### config.mk
export PLATFORM = ihp-sg13g2
export DESIGN_NAME = rx_iq_serializer
export DESIGN_NICKNAME = d
export VERILOG_FILES = /design/src/rtl/rx_iq_serializer.sv
export SDC_FILE = /design/constraint.sdc
export NUM_CORES = 1
export LEC_CHECK = 0
export BUFFER_PORTS_ARGS = -buffer_cell sg13g2_buf_2
export CORE_MARGIN = 20
export CORE_UTILIZATION = 28
export DETAILED_ROUTE_END_ITERATION = 10
export PLACE_DENSITY = 0.48
export SETUP_SLACK_MARGIN = 0.5
export SYNTH_ARGS = -nofsm -noshare
export SYNTH_HDL_FRONTEND = slang
export SYNTH_SLANG_ARGS = --single-unit
### constraint.sdc
create_clock -name clock -period 1.4 [get_ports clock]
set_input_delay 0.21 -clock clock [delete_from_list [all_inputs] [get_ports clock]]
set_output_delay 0.21 -clock clock [all_outputs]
set_load 0.01 [all_outputs]
### src/rtl/rx_iq_serializer.sv
// rx_iq_serializer
// Serialises I/Q samples from up to NR receivers into a byte stream for the
// Ethernet Rx FIFO. Each burst sends the primary receiver first, then every
// receiver flagged in Sync in ascending index order. Each component is sent
// MSB first, with I before Q. Bursts stall while the FIFO reports full, and a
// full FIFO seen while idle triggers a FIFO clear and bumps a saturating counter.
//
// Ports
//   clock          system clock, rising edge
//   reset          synchronous, active-low (0 = reset)
//   Rx_number      primary receiver index (sampled in INIT only)
//   Sync           extra receivers to send (sampled in INIT only)
//   iq_data        flattened {I,Q} per receiver, receiver k at [k*2*SW +: 2*SW]
//   spd_rdy        per-receiver sample-ready levels
//   fifo_full      Rx FIFO full
//   Rx_fifo_empty  Rx FIFO empty
//   wrenable       FIFO write strobe, qualifies data_out
//   data_out       serialised byte
//   sample_ack     one-cycle pulse when receiver k's sample is captured
//   convert_state  idle and waiting for new primary data
//   fifo_clear     FIFO clear request
//   overflow_count saturating count of FIFO-clear events
module rx_iq_serializer #(
  parameter int NR           = 8,
  parameter int SAMPLE_BYTES = 3
) (
  input  logic                            clock,
  input  logic                            reset,
  input  logic [$clog2(NR)-1:0]           Rx_number,
  input  logic [NR-1:0]                   Sync,
  input  logic [NR*2*SAMPLE_BYTES*8-1:0]  iq_data,
  input  logic [NR-1:0]                   spd_rdy,
  input  logic                            fifo_full,
  input  logic                            Rx_fifo_empty,
  output logic                            wrenable,
  output logic [7:0]                      data_out,
  output logic [NR-1:0]                   sample_ack,
  output logic                            convert_state,
  output logic                            fifo_clear,
  output logic [7:0]                      overflow_count
);

  localparam int SW = 8 * SAMPLE_BYTES;
  localparam int PW = 2 * SW;
  localparam int NB = 2 * SAMPLE_BYTES;
  localparam int RW = $clog2(NR);
  localparam int CW = $clog2(NB);
  localparam logic [CW-1:0] LAST_BYTE = CW'(NB - 1);

  typedef enum logic [2:0] {
    S_INIT      = 3'd0,
    S_IDLE      = 3'd1,
    S_SEND      = 3'd2,
    S_WAIT_DROP = 3'd3,
    S_CLEAR     = 3'd4
  } state_t;

  state_t          state;
  logic [RW-1:0]   rx_sel;
  logic [NR-1:0]   pend;
  logic [CW-1:0]   byte_cnt;
  logic [PW-1:0]   shift;

  logic [RW-1:0]   sel_init;
  logic [RW-1:0]   nxt_k;
  logic [PW-1:0]   iq_sel;
  logic [PW-1:0]   iq_nxt;

  function automatic logic [NR-1:0] onehot(input logic [RW-1:0] idx);
    onehot = NR'(1) << idx;
  endfunction

  // Lowest set bit wins, which gives ascending receiver order.
  function automatic logic [RW-1:0] lowest_set(input logic [NR-1:0] v);
    lowest_set = '0;
    for (int i = NR - 1; i >= 0; i--) begin
      if (v[i]) lowest_set = RW'(i);
    end
  endfunction

  // Out-of-range primary index falls back to receiver 0.
  assign sel_init = (32'(Rx_number) < NR) ? Rx_number : '0;
  assign nxt_k    = lowest_set(pend);
  assign iq_sel   = iq_data[int'(rx_sel) * PW +: PW];
  assign iq_nxt   = iq_data[int'(nxt_k)  * PW +: PW];

  assign convert_state = (state == S_IDLE) && !spd_rdy[rx_sel];

  always_ff @(posedge clock) begin
    if (!reset) begin
      state          <= S_INIT;
      wrenable       <= 1'b0;
      data_out       <= 8'h00;
      sample_ack     <= '0;
      overflow_count <= 8'h00;
      fifo_clear     <= 1'b1;
      rx_sel         <= '0;
      pend           <= '0;
      byte_cnt       <= '0;
    end else begin
      wrenable   <= 1'b0;
      sample_ack <= '0;
      case (state)
        S_INIT: begin
          fifo_clear <= 1'b0;
          rx_sel     <= sel_init;
          // The primary is never queued a second time through Sync.
          pend       <= Sync & ~onehot(sel_init);
          state      <= S_IDLE;
        end
        S_IDLE: begin
          if (fifo_full) begin
            if (overflow_count != 8'hFF) overflow_count <= overflow_count + 8'd1;
            fifo_clear <= 1'b1;
            state      <= S_CLEAR;
          end else if (spd_rdy[rx_sel] && ((spd_rdy & pend) == pend)) begin
            shift      <= iq_sel;
            sample_ack <= onehot(rx_sel);
            byte_cnt   <= '0;
            state      <= S_SEND;
          end
        end
        S_SEND: begin
          // A full FIFO freezes shift and byte_cnt so nothing is lost or repeated.
          if (!fifo_full) begin
            wrenable <= 1'b1;
            data_out <= shift[PW-1 -: 8];
            if (byte_cnt == LAST_BYTE) begin
              if (pend != '0) begin
                // Load the next receiver on the last byte so its first byte
                // follows without a gap cycle.
                shift      <= iq_nxt;
                sample_ack <= onehot(nxt_k);
                pend       <= pend & ~onehot(nxt_k);
                byte_cnt   <= '0;
              end else begin
                state <= S_WAIT_DROP;
              end
            end else begin
              shift    <= shift << 8;
              byte_cnt <= byte_cnt + CW'(1);
            end
          end
        end
        S_WAIT_DROP: begin
          if (!spd_rdy[rx_sel]) state <= S_INIT;
        end
        S_CLEAR: begin
          fifo_clear <= 1'b1;
          if (Rx_fifo_empty) state <= S_INIT;
        end
        default: state <= S_INIT;
      endcase
    end
  end

endmodule

# Yosys cells after proc, flatten, opt, wreduce, memory -nomap -nowiden
# Cells that the tools add are included.
# W data, S select, Z words.
# op_classes
n_eq_ne	18
n_bitwise	6
n_mul	2
n_reduce_logical	16
n_mux	43
magnitude_cmp	1
addsub	2
n_shift	5
# op_table
operator	n
$shiftx A384 B10 Y48	2
$mux W48	5
$pmux W48 S2	1
$mux W8	8
$mux W3	20
$pmux W8 S2	2
$and A8 B8 Y8	3
$shl A1 B3 Y8 const A	3
$ne A2 B2 Y1 const B	8
$not A8 Y8	2
$pmux W3 S5	1
$reduce_and A6 Y1	2
$mul A3 B2 Y5 const B	2
$add A8 B1 Y8 const B	1
$eq A8 B8 Y1	1
$ne A8 B8 Y1 const B	1
$reduce_bool A8 Y1	1
$eq A3 B2 Y1 const B	2
$eq A3 B3 Y1 const B	2
$pmux W3 S2	1
$reduce_and A2 Y1	3
$reduce_and A5 Y1	1
$lt A3 B4 Y1 const B	1
$reduce_and A4 Y1	1
15 further kinds	19
# totals
ff_bits	91
input_bits	407
wordCells	103
out_inout_bits	27

# Depth between registers and ports, before layout
# Gate-level depths: netlist of run 1.
# depth
depth_word	15
depth_mapped	11
depth_no_buf	6

# Worst setup path before layout of run 1
# Ideal clock, no wire load.
# synth_timing
kind	register to register
from	reg rx_sel[1]
to	reg shift[39]
period_less_slack_ps	1563
slack_ps	-163
stages_incl_launch_ff	12
required_ps	1281
setup_ps	119
arrival_ps	1444
path_buffers	5
path_cell_list	dfrbpq_1 -> buf_8 -> mux4_1 -> mux2_2 -> buf_8 -> nand3_1 -> buf_4 -> a221oi_1 -> buf_8 -> buf_16 -> mux2_1 -> or2_1
# synth_between
elab_chain_cells	5
word_cells_on_any_way	10
cone_classes	1 x mul; 1 x eq/ne; 1 x shift; 5 x mux; 2 x reduce/logical
# synth_rtl
item	line	rtl
start: declaration	59	logic [RW-1:0] rx_sel;
start signal: assignment	106	rx_sel <= sel_init;
$mul A3 B2 Y5 / $bmux W1 S3 (equally long branches)	84, 116	
$shiftx A384 B10 Y48 / $mux W1 (equally long branches)	84, 116	
$mux W48 / $logic_and A1 B1 Y1 (equally long branches)	116	end else if (spd_rdy[rx_sel] && ((spd_rdy & pend) == pend)) begin
$mux W48 / $ne A2 B1 Y1 (equally long branches)	--	
$pmux W48 S2 / $reduce_and A6 Y1 (equally long branches)	--	
end signal: assignment	117	shift <= iq_sel;
end signal: assignment	132	shift <= iq_nxt;
end signal: assignment	140	shift <= shift << 8;
end: declaration	62	logic [PW-1:0] shift;
# Parallel ways exist; a longest one is shown, timed or not. The select of a mux whose other input is x is not followed.
# A chain may end at the register's enable or synchronous reset.

# Worst setup path after layout of run 1
# layout_timing
from	reg rx_sel[1]
to	reg shift[24]
# The elaborated chain is that of the path after synthesis.

==> metrics.yaml, run 1 <==
cts:
  cts.sinks: 91
  hold_buffers: 0
  numCtsBuffers: 17
  cts-root-buf: "buf_8"
  clock_latency_ns: 0.31
  htreeDepth: 4
  clockBufferDepth: 2
  cts_tree: "done"
  clk_pin_slew_ns: 0.03
detailed_routing:
  antenna_left: 0
  wire_per_inst_um: 39.1
  first_iter_violations: 746
  drc_errors: 0
  wl_metal4_um: 2710
  vias_per_cell: 6.39
  metal3_length_um: 34100
  vias: 12200
  wl_um: 74600
  wl_metal2_um: 37800
  dr.pass1.iters: 5
floorplanning:
  core.rowCount: 69
  dieHeight_um: 304
  num_tap_cells: 0
  die_x_um: 304
  ios: 434
  start_util_pct: 28.4
  coreArea_mm2: 0.0689
  dieArea_mm2: 0.0925
yosys:
  yosysWarnings: 1
  syn_area_per_cell_um2: 16.4
  synth-seq-cells: 91
  synth.area.top_cells: "dfrbpq_1 23%, mux4_1 19%, mux2_1 13%, a221oi_1 11%, a21oi_1 6.7%"
  netlist_area_mm2: 0.0195
  ys.flop_type: "dfrbpq_1"
  syn_inst: 1189
  yosysSeqAreaShare_pct: 22.8
  synth_top_area_share_pct: 22.8
  synth_cell_types: 36
  synth.largest_area_cell: "dfrbpq_1"
setup_path:
  arrival_ns: 1.75
  start_kind: "flip-flop"
  cp-end-kind: "flip-flop"
  required_ns: 1.59
  cp_max_fo: 7
  crit_path_start: "rx_sel[1]$_SDFFE_PN0P_"
  worst-setup-path-type: "reg2reg"
  rr_startpoint: "rx_sel[1]$_SDFFE_PN0P_"
placement:
  place_ws_ns: -0.395
  gp_congestion: 0.617
  io_buffers: 433
  hpwl_um: 63700
timing:
  setup_viol: 47
  tightest_slew_ns: 0.284
  drv_fanout: 1
  hold_ws_ns: 0.0964
  rsz0062_at_grt: "true"
  period_minus_slack_ns: 1.56
  period_share_pct: 111
  final_max_slew_viol_count: 0
  finalHoldViolations: 0
  max_freq_ghz: 0.641
  skew_ns: 0.00378
  fin_ws_ns: -0.159
  slew_headroom_pct: 88.7
pwr:
  seqPwrFrac_pct: 31.7
  swShare_pct: 29.7
  p_comb_share_pct: 51.1
  switching_power_uw: 4560
  p_leak_uw: 2.74
  power.density_mw_per_mm2: 542
  ir_worst_vdd_v: 0.0139
  clockPowerShare_pct: 17.1
  intPower_uw: 10800
run:
  maxCapViolCount: 0
worst_hold_path:
  hp-class: "in2reg"
  min_from: "Sync[6]"
status:
  status: "finished, violations left"
  violations: "max-fanout violations, negative setup slack"
grt:
  grt_usage_pct: 10.2
  gr-total-overflow: 0
  antenna_found_initial: 0
  grt_pass1_vias: 13100
  grt_pass1_wl_um: 105000
  grt_start_max_net_pins: 17
final_layout:
  n_antenna_cell: 0
  area.growth.synth_to_final_pct: 45.0
  drive_gt1_share_pct: 38.9
  mostFrequentLayoutCell: "buf_2"
  nets: 2312
  fillers: 4369
  layout_common_cells: "505 x buf_2, 150 x a221oi_1, 144 x mux2_1"
-- cells in the mapped netlist (all sizes together) (10+ instances only) --
master  number
a21oi      144
a221oi     150
a22oi       10
buf        157
dfrbpq      91
inv         17
mux2       145
mux4        98
nand2      139
nand2b      19
nand3       14
nor2        23
nor2b       56
nor3        11
o21ai       28
or2         47
-- flip-flops by register name (all words and copies together) (netlist names) --
name / count
byte_cnt: 3
data_out: 8
fifo_clear: 1
overflow_count: 8
pend: 8
rx_sel: 3
sample_ack: 8
shift: 48
state: 3
wrenable: 1
-- cells by family after synthesis --
family	synth area share, %
other	0.0371
buffers and inverters	9.29
XOR/XNOR	0.520
flip-flops	22.8
AO/OA/AOI/OAI	19.7
AND/OR/NAND/NOR	15.1
multiplexers	32.6
-- worst paths after layout --
kind / slack, ns / endpoint / cells after the start
hold / removal: 0.1 / pend[6]$_SDFFE_PN0P_ / 3
setup / recovery: -0.16 / shift[24]$_DFFE_PP_ / 8
hold reg to reg: 0.30 / data_out[3]$_SDFFE_PN0P_ / 2
setup reg to reg: -0.16 / shift[24]$_DFFE_PP_ / 8
-- what timing repair did --
| action | 4_1_cts | 5_1_grt |
|---|---|---|
| endpoints found under the setup margin | 89 | 92 |
| gates cloned | 0 | 0 |
| pin swaps | 19 | 44 |
| setup buffers | 15 | 17 |
| resized for setup | 100 | 64 |
-- stage by stage --
stage | std cells | cell area [um2] | power (uW) | utilization [%] | TNS (ns)
floorplan | 1279 | 20600 | 9200 | - | -5.74
global placement | 1853 | 26300 | 12000 | 38.1 | -9.50
detailed placement | 1854 | 26300 | 12000 | 38.2 | -11.06
CTS | 1891 | 27700 | 15100 | 40.3 | -7.26
global route | 1908 | 28300 | 16100 | 41.2 | -11.12
finish | 1908 | 28300 | 15400 | 41.2 | -6.13
-- worst max-delay path: stages, from the launching register on --
cell and delay (ns):
dfrbpq_2 0.20, mux4_1 0.20, mux2_2 0.11, nand3_1 0.13, a221oi_1 0.27, buf_8 0.16
buf_2 0.10, mux2_1 0.16, or2_1 0.10
-- layer usage --
metal | track usage, % | part of all wire [%] | up-vias
Metal5 | 0 | 0.039 | -
Metal4 | 0.220 | 3.6 | 4
Metal3 | 17.0 | 46 | 307
Metal2 | 24.3 | 51 | 5783
Metal1 | - | - | 6107
-- final cells by class --
class,instances,area (um2),area share [%]
repair buffers,764,8760,30.9
multi-input cells,923,13600,47.9
clock inverters,5,27.2,0.0960
flip-flops and latches,91,4480,15.8
tie cells,91,660,2.33
clock buffers,17,749,2.64
inverters,17,92.5,0.327
-- power groups by stage --
stage                     clock network (uW)  logic [uW]  registers, uW
after floorplan                            0        4520           4690
after global placement                     0        7120           4900
after detailed placement                   0        7120           4910
after CTS                               2690        7460           4900
after global routing                    2790        8370           4950
final                                   2630        7860           4870
No activity file was read; power rests on OpenSTA's default activity.
==> run 2, diff against run 1 <==
CTS_CLUSTER_SIZE = 6   (was default)
PLACE_DENSITY = 0.46   (was 0.48)
clock period = 1.7 ns   (was 1.4 ns; I/O delays follow)
==> metrics.yaml, run 2 (synthesis gave the netlist of run 1 again) <==
floorplanning:
  coreArea_mm2: 0.0689  # unchanged
  num_tap_cells: 0  # unchanged
  core.rowCount: 69  # unchanged
  die_x_um: 304  # unchanged
  start_util_pct: 28.4  # unchanged
  dieArea_mm2: 0.0925  # unchanged
  dieHeight_um: 304  # unchanged
  ios: 434  # unchanged
worst_hold_path:
  min_to: "pend[7]$_SDFFE_PN0P_"  # was pend[6]$_SDFFE_PN0P_
  hold_path_depth: 3  # unchanged
  hp-class: "in2reg"  # unchanged
  min_from: "Sync[7]"  # was Sync[6]
final_layout:
  area.growth.synth_to_final_pct: 39.4  # was 45.0%
  mostFrequentLayoutCell: "buf_2"  # unchanged
  n_antenna_cell: 0  # unchanged
  layout_common_cells: "501 x buf_2, 150 x a221oi_1, 144 x mux2_1"  # was 505 x buf_2, 150 x a221oi_1, 144 x mux2_1
  drive_gt1_share_pct: 36.0  # was 38.9%
  final_cells: 1868  # was 1908
  final_area_mm2: 0.0272  # was 0.0283 mm2
  nets: 2272  # was 2312
  largest_register_ffs: 48  # unchanged
  largest-register: "shift"  # unchanged
cts:
  clock_latency_ns: 0.31  # about the same
  cts.sinks: 91  # unchanged
  htreeDepth: 4  # unchanged
  cts-root-buf: "buf_8"  # unchanged
  numCtsBuffers: 17  # unchanged
  clockBufferDepth: 2  # unchanged
  cts_tree: "done"  # unchanged
  clk_pin_slew_ns: 0.03  # about the same
setup_path:
  rr_startpoint: "pend[7]$_SDFFE_PN0P_"  # was rx_sel[1]$_SDFFE_PN0P_
  required_ns: 1.89  # was 1.59 ns
  r2r_slack_ns: 0.12  # was -0.16 ns
  reg2reg_depth: 11  # was 8
  cp-end-kind: "flip-flop"  # unchanged
  worst-setup-path-type: "reg2reg"  # unchanged
  start_kind: "flip-flop"  # unchanged
  cp_max_fo: 3  # was 7
  arrival_ns: 1.78  # was 1.75 ns
  r2r-end: "shift[28]$_DFFE_PP_"  # was shift[24]$_DFFE_PP_
detailed_routing:
  antenna_left: 0  # unchanged
  vias: 11800  # was 12.2k
  drc_errors: 0  # unchanged
  wire_per_inst_um: 39.2  # was 39.1 um
  wl_um: 73200  # was 74600 um
  first_iter_violations: 573  # was 746
  vias_per_cell: 6.31  # was 6.39
  dr.pass1.iters: 4  # was 5
timing:
  slew_headroom_pct: 87.8  # was 88.7%
  setup_viol: 0  # was 47
  hold_ws_ns: 0.138  # was 0.0964 ns
  max_freq_ghz: 0.631  # was 0.641 GHz
  rsz0062_at_grt: "true"  # unchanged
  period_share_pct: 93.2  # was 111%
  fin_setup_tns_ns: 0  # was -6.13 ns
  period_minus_slack_ns: 1.58  # was 1.56 ns
  final_max_slew_viol_count: 0  # unchanged
  finalHoldViolations: 0  # unchanged
  tightest_slew_ns: 0.306  # was 0.284 ns
  fin_ws_ns: 0.116  # was -0.159 ns
  drv_fanout: 1  # unchanged
  skew_ns: 0.0127  # was 0.00378 ns
pwr:
  p_leak_uw: 2.78  # was 2.74 uW
  ir_worst_vdd_v: 0.00962  # was 0.0139 V
  power.density_mw_per_mm2: 449  # was 542 mW/mm2
placement:
  dp.cells: 1795  # was 1854
  io_buffers: 433  # unchanged
  placed_cell_area_mm2: 0.0249  # was 0.0263 mm2
  hpwl_um: 62700  # was 63700 um
  place_ws_ns: -0.0720  # was -0.395 ns
  gp_congestion: 0.615  # was 0.617
run:
  maxCapViolCount: 0  # unchanged
grt:
  grt_start_max_net_pins: 17  # unchanged
  antenna_found_initial: 0  # unchanged
  metal3_usage_pct: 16.9  # was 17.0%
  grt_pass1_wl_um: 104000  # was 105000 um
  gr-total-overflow: 0  # unchanged
  grt.metal4_usage_pct: 0.165  # was 0.220%
  grt_pass1_vias: 12800  # was 13.1k
  grt_usage_pct: 10.0  # was 10.2%
  metal2_usage_pct: 23.7  # was 24.3%
  grt-busiest-layer: "Metal2"  # unchanged
status:
  status: "finished, violations left"  # unchanged
  violations: "max-fanout violations"  # was max-fanout violations, negative setup slack
==> run 2: how the worst max path moves through the flow <==
stage,depth (start not counted),slack [ns],to,from
after floorplan,11,0.16,shift[17]$_DFFE_PP_,rx_sel[1]$_SDFFE_PN0P_
after global placement,9,-0.08,shift[28]$_DFFE_PP_,pend[6]$_SDFFE_PN0P_
after detailed placement,9,-0.07,shift[28]$_DFFE_PP_,pend[6]$_SDFFE_PN0P_
after CTS,9,0.13,shift[23]$_DFFE_PP_,rx_sel[1]$_SDFFE_PN0P_
after global routing,10,0.07,shift[28]$_DFFE_PP_,pend[4]$_SDFFE_PN0P_
final,11,0.12,shift[28]$_DFFE_PP_,pend[7]$_SDFFE_PN0P_
==> run 2: through the flow <==
stage          total power [uW]  utilization, %
2_1_floorplan              7480               -
3_3_place_gp               9270            36.2
3_5_place_dp               9280            36.2
4_1_cts                   11900            38.7
5_1_grt                   12800            39.6
6_report                  12200            39.6
==> run 2: where the power goes <==
group / internal (uW) / switching, uW / total (uW)
logic: 3440 / 2610 / 6050
clock network: 1420 / 750 / 2170
registers: 3720 / 299 / 4010
==> run 2: metal layers <==
layer,up-vias,routed length [um]
Metal1,6028,-
Metal2,5525,37600
Metal3,242,34000
Metal4,0,1580
Metal5,-,0
==> run 2: what timing repair did <==
action / 4_1_cts / 5_1_grt
pin swaps: 40 / 45
setup endpoints to repair: 79 / 80
setup buffers: 33 / 18
hold buffers: 0 / 0
gates resized for setup: 101 / 82
==> run 2: cell type report <==
| type | count | area, um2 |
|---|---|---|
| fillers | 4444 | 41600 |
| multi-input cells | 923 | 13400 |
| repair buffers | 724 | 7820 |
| flip-flops and latches | 91 | 4480 |
| clock buffers | 17 | 749 |
| tie cells | 91 | 660 |
| inverters | 17 | 94.3 |
| clock inverters | 5 | 27.2 |
==> run 2: worst max-delay path: stages (launching register included) <==
cell and delay, ns:
dfrbpq_2 0.20, buf_8 0.08, nor2_2 0.07, o21ai_1 0.11
o21ai_1 0.18, buf_1 0.11, buf_1 0.06, buf_2 0.09
a221oi_1 0.08, a221oi_1 0.31, buf_1 0.13, or2_1 0.07
==> run 3, diff against run 2 <==
SETUP_SLACK_MARGIN = default   (was 0.5)
==> metrics.yaml, run 3 (synthesis gave the netlist of run 1 again) <==
pwr:
  p_comb_share_pct: 46.5  # was 49.4%
  clockPowerShare_pct: 18.8  # was 17.8%
  p_leak_uw: 2.83  # was 2.78 uW
  totalPowerFinal_uw: 11600  # was 12200 uW
  switching_power_uw: 3580  # was 3660 uW
  intPower_uw: 8020  # was 8570 uW
  seqPwrFrac_pct: 34.7  # was 32.8%
  ir_worst_vdd_v: 0.00573  # was 0.00962 V
  swShare_pct: 30.8  # was 29.9%
  power.density_mw_per_mm2: 449  # about the same
timing:
  final_max_slew_viol_count: 0  # unchanged
  skew_ns: 0.00396  # was 0.0127 ns
  slew_headroom_pct: 84.0  # was 87.8%
  tightest_slew_ns: 0.400  # was 0.306 ns
  period_share_pct: 94.3  # was 93.2%
  hold_ws_ns: 0.125  # was 0.138 ns
  drv_fanout: 1  # unchanged
  rsz0062_at_grt: "true"  # unchanged
  max_freq_ghz: 0.624  # was 0.631 GHz
  period_minus_slack_ns: 1.60  # was 1.58 ns
  setup_viol: 0  # unchanged
  finalHoldViolations: 0  # unchanged
floorplanning:
  dieHeight_um: 304  # unchanged
  num_tap_cells: 0  # unchanged
  core.rowCount: 69  # unchanged
  dieArea_mm2: 0.0925  # unchanged
  ios: 434  # unchanged
  start_util_pct: 28.4  # unchanged
  die_x_um: 304  # unchanged
  coreArea_mm2: 0.0689  # unchanged
final_layout:
  largest-register: "shift"  # unchanged
  layout_common_cells: "487 x buf_2, 150 x a221oi_1, 144 x a21oi_1, 144 x mux2_1, 138 x nand2_1"  # was 501 x buf_2, 150 x a221oi_1, 144 x mux2_1
  nets: 2225  # was 2272
  largest_register_ffs: 48  # unchanged
  seqCellArea_mm2: 0.00447  # was 0.00448 mm2
  multi_input_area_mm2: 0.0133  # was 0.0134 mm2
  n_antenna_cell: 0  # unchanged
  postLayoutCoreUtil_pct: 37.5  # was 39.6%
  drive_gt1_share_pct: 32.2  # was 36.0%
  area.growth.synth_to_final_pct: 32.1  # was 39.4%
  mostFrequentLayoutCell: "buf_2"  # unchanged
  fillers: 4491  # was 4444
grt:
  grt_pass1_wl_um: 105000  # was 104000 um
  grt_start_max_net_pins: 17  # unchanged
  grt_pass1_vias: 12900  # was 12.8k
  antenna_found_initial: 0  # unchanged
  gr-total-overflow: 0  # unchanged
  grt_usage_pct: 10.2  # was 10.0%
cts:
  numCtsBuffers: 17  # unchanged
  hold_buffers: 0  # unchanged
  clk_pin_slew_ns: 0.03  # about the same
  cts.sinks: 91  # unchanged
  clock_latency_ns: 0.31  # about the same
  clockBufferDepth: 2  # unchanged
  cts-root-buf: "buf_8"  # unchanged
  htreeDepth: 4  # unchanged
  cts_tree: "done"  # unchanged
detailed_routing:
  vias_per_cell: 6.48  # was 6.31
  wl_um: 73900  # was 73200 um
  wire_per_inst_um: 40.6  # was 39.2 um
  drc_errors: 0  # unchanged
  first_iter_violations: 681  # was 573
  dr.pass1.iters: 5  # was 4
  vias: 11800  # about the same
  antenna_left: 0  # unchanged
setup_path:
  worst-setup-path-type: "reg2reg"  # unchanged
  r2r_slack_ns: 0.1  # was 0.12 ns
  slowest_stage: "a221oi_1"  # unchanged
  slowest_delay_ns: 0.25  # was 0.31 ns
  start_kind: "flip-flop"  # unchanged
  cp-end-kind: "flip-flop"  # unchanged
  r2r-end: "shift[24]$_DFFE_PP_"  # was shift[28]$_DFFE_PP_
  reg2reg_depth: 8  # was 11
  rr_startpoint: "rx_sel[1]$_SDFFE_PN0P_"  # was pend[7]$_SDFFE_PN0P_
  required_ns: 1.89  # about the same
  arrival_ns: 1.79  # was 1.78 ns
  worstPathCellList: "mux4_1 -> mux2_2 -> nand3_1 -> a221oi_1 -> buf_8 -> buf_4 -> mux2_1 -> or2_1"  # was buf_8 -> nor2_2 -> o21ai_1 -> o21ai_1 -> buf_1 -> buf_1 -> buf_2 -> a221oi_1 -> a221oi_1 -> buf_1 -> or2_1
  cp_max_fo: 8  # was 3
worst_hold_path:
  min_to: "wrenable$_SDFF_PN0_"  # was pend[7]$_SDFFE_PN0P_
  hold_path_depth: 2  # was 3
  min_from: "fifo_full"  # was Sync[7]
  hp-class: "in2reg"  # unchanged
status:
  violations: "max-fanout violations"  # unchanged
  status: "finished, violations left"  # unchanged
run:
  maxCapViolCount: 0  # unchanged
placement:
  io_buffers: 433  # unchanged
  hpwl_um: 63400  # was 62700 um
  gp_congestion: 0.607  # was 0.615
-- run 3: metrics by stage --
stage / area [um2] / cells / setup WS (ns) / TNS (ns)
after CTS: 25700 / 1821 / 0.00560 / 0
after global placement: 24900 / 1797 / -0.0843 / -0.868
final: 25800 / 1821 / 0.0964 / 0
after floorplan: 20200 / 1279 / 0.137 / 0
after detailed placement: 24900 / 1797 / -0.0775 / -0.786
after global routing: 25800 / 1821 / -0.0130 / -0.0711
-- run 3: worst max-delay path: cells and delay by family, from the launching register on --
family          cells  cell delay [ns]
compound gates      1             0.25
buf+inv             2             0.28
flops               1             0.21
mux                 3             0.49
simple gates        2             0.25
-- run 3: power by group through the flow --
stage	Sequential, uW	Clock [uW]	Combinational (uW)
after floorplan	3860	0	3530
after global placement	4060	0	5290
after detailed placement	4060	0	5310
after CTS	4040	2230	5350
after global routing	4080	2320	5810
final	4020	2180	5400
-- run 3: area by class of cell --
cell class	count	area share (%)
clock buffer	17	2.90
clock inverter	5	0.105
inverter	17	0.358
multi-input combinational	923	51.4
sequential	91	17.3
tie	91	2.56
timing repair buffer	677	25.4
-- run 3: how the worst max path moves through the flow --
stage                            from                  end  slack, ns  depth (start not counted)
2_1_floorplan  rx_sel[1]$_SDFFE_PN0P_  shift[39]$_DFFE_PP_       0.14                         11
3_3_place_gp     pend[4]$_SDFFE_PN0P_  shift[47]$_DFFE_PP_      -0.08                          8
3_5_place_dp     pend[6]$_SDFFE_PN0P_  shift[23]$_DFFE_PP_      -0.08                          9
4_1_cts        rx_sel[1]$_SDFFE_PN0P_  shift[44]$_DFFE_PP_      0.006                          9
5_1_grt        rx_sel[1]$_SDFFE_PN0P_  shift[27]$_DFFE_PP_      -0.01                          8
6_report       rx_sel[1]$_SDFFE_PN0P_  shift[24]$_DFFE_PP_        0.1                          8
-- run 3: timing repair --
action,in CTS,in global routing
gates cloned,0,0
resized for setup,3,25
pin swaps,4,11
setup buffers,2,0
endpoints found under the setup margin,42,47
-- run 3: layer usage --
metal / part of all wire, % / track usage, % / routed length [um]
Metal5: 0.030 / 0 / 22
Metal4: 2.8 / 0.133 / 2100
Metal3: 47 / 17.3 / 34600
Metal2: 50 / 24.0 / 37100
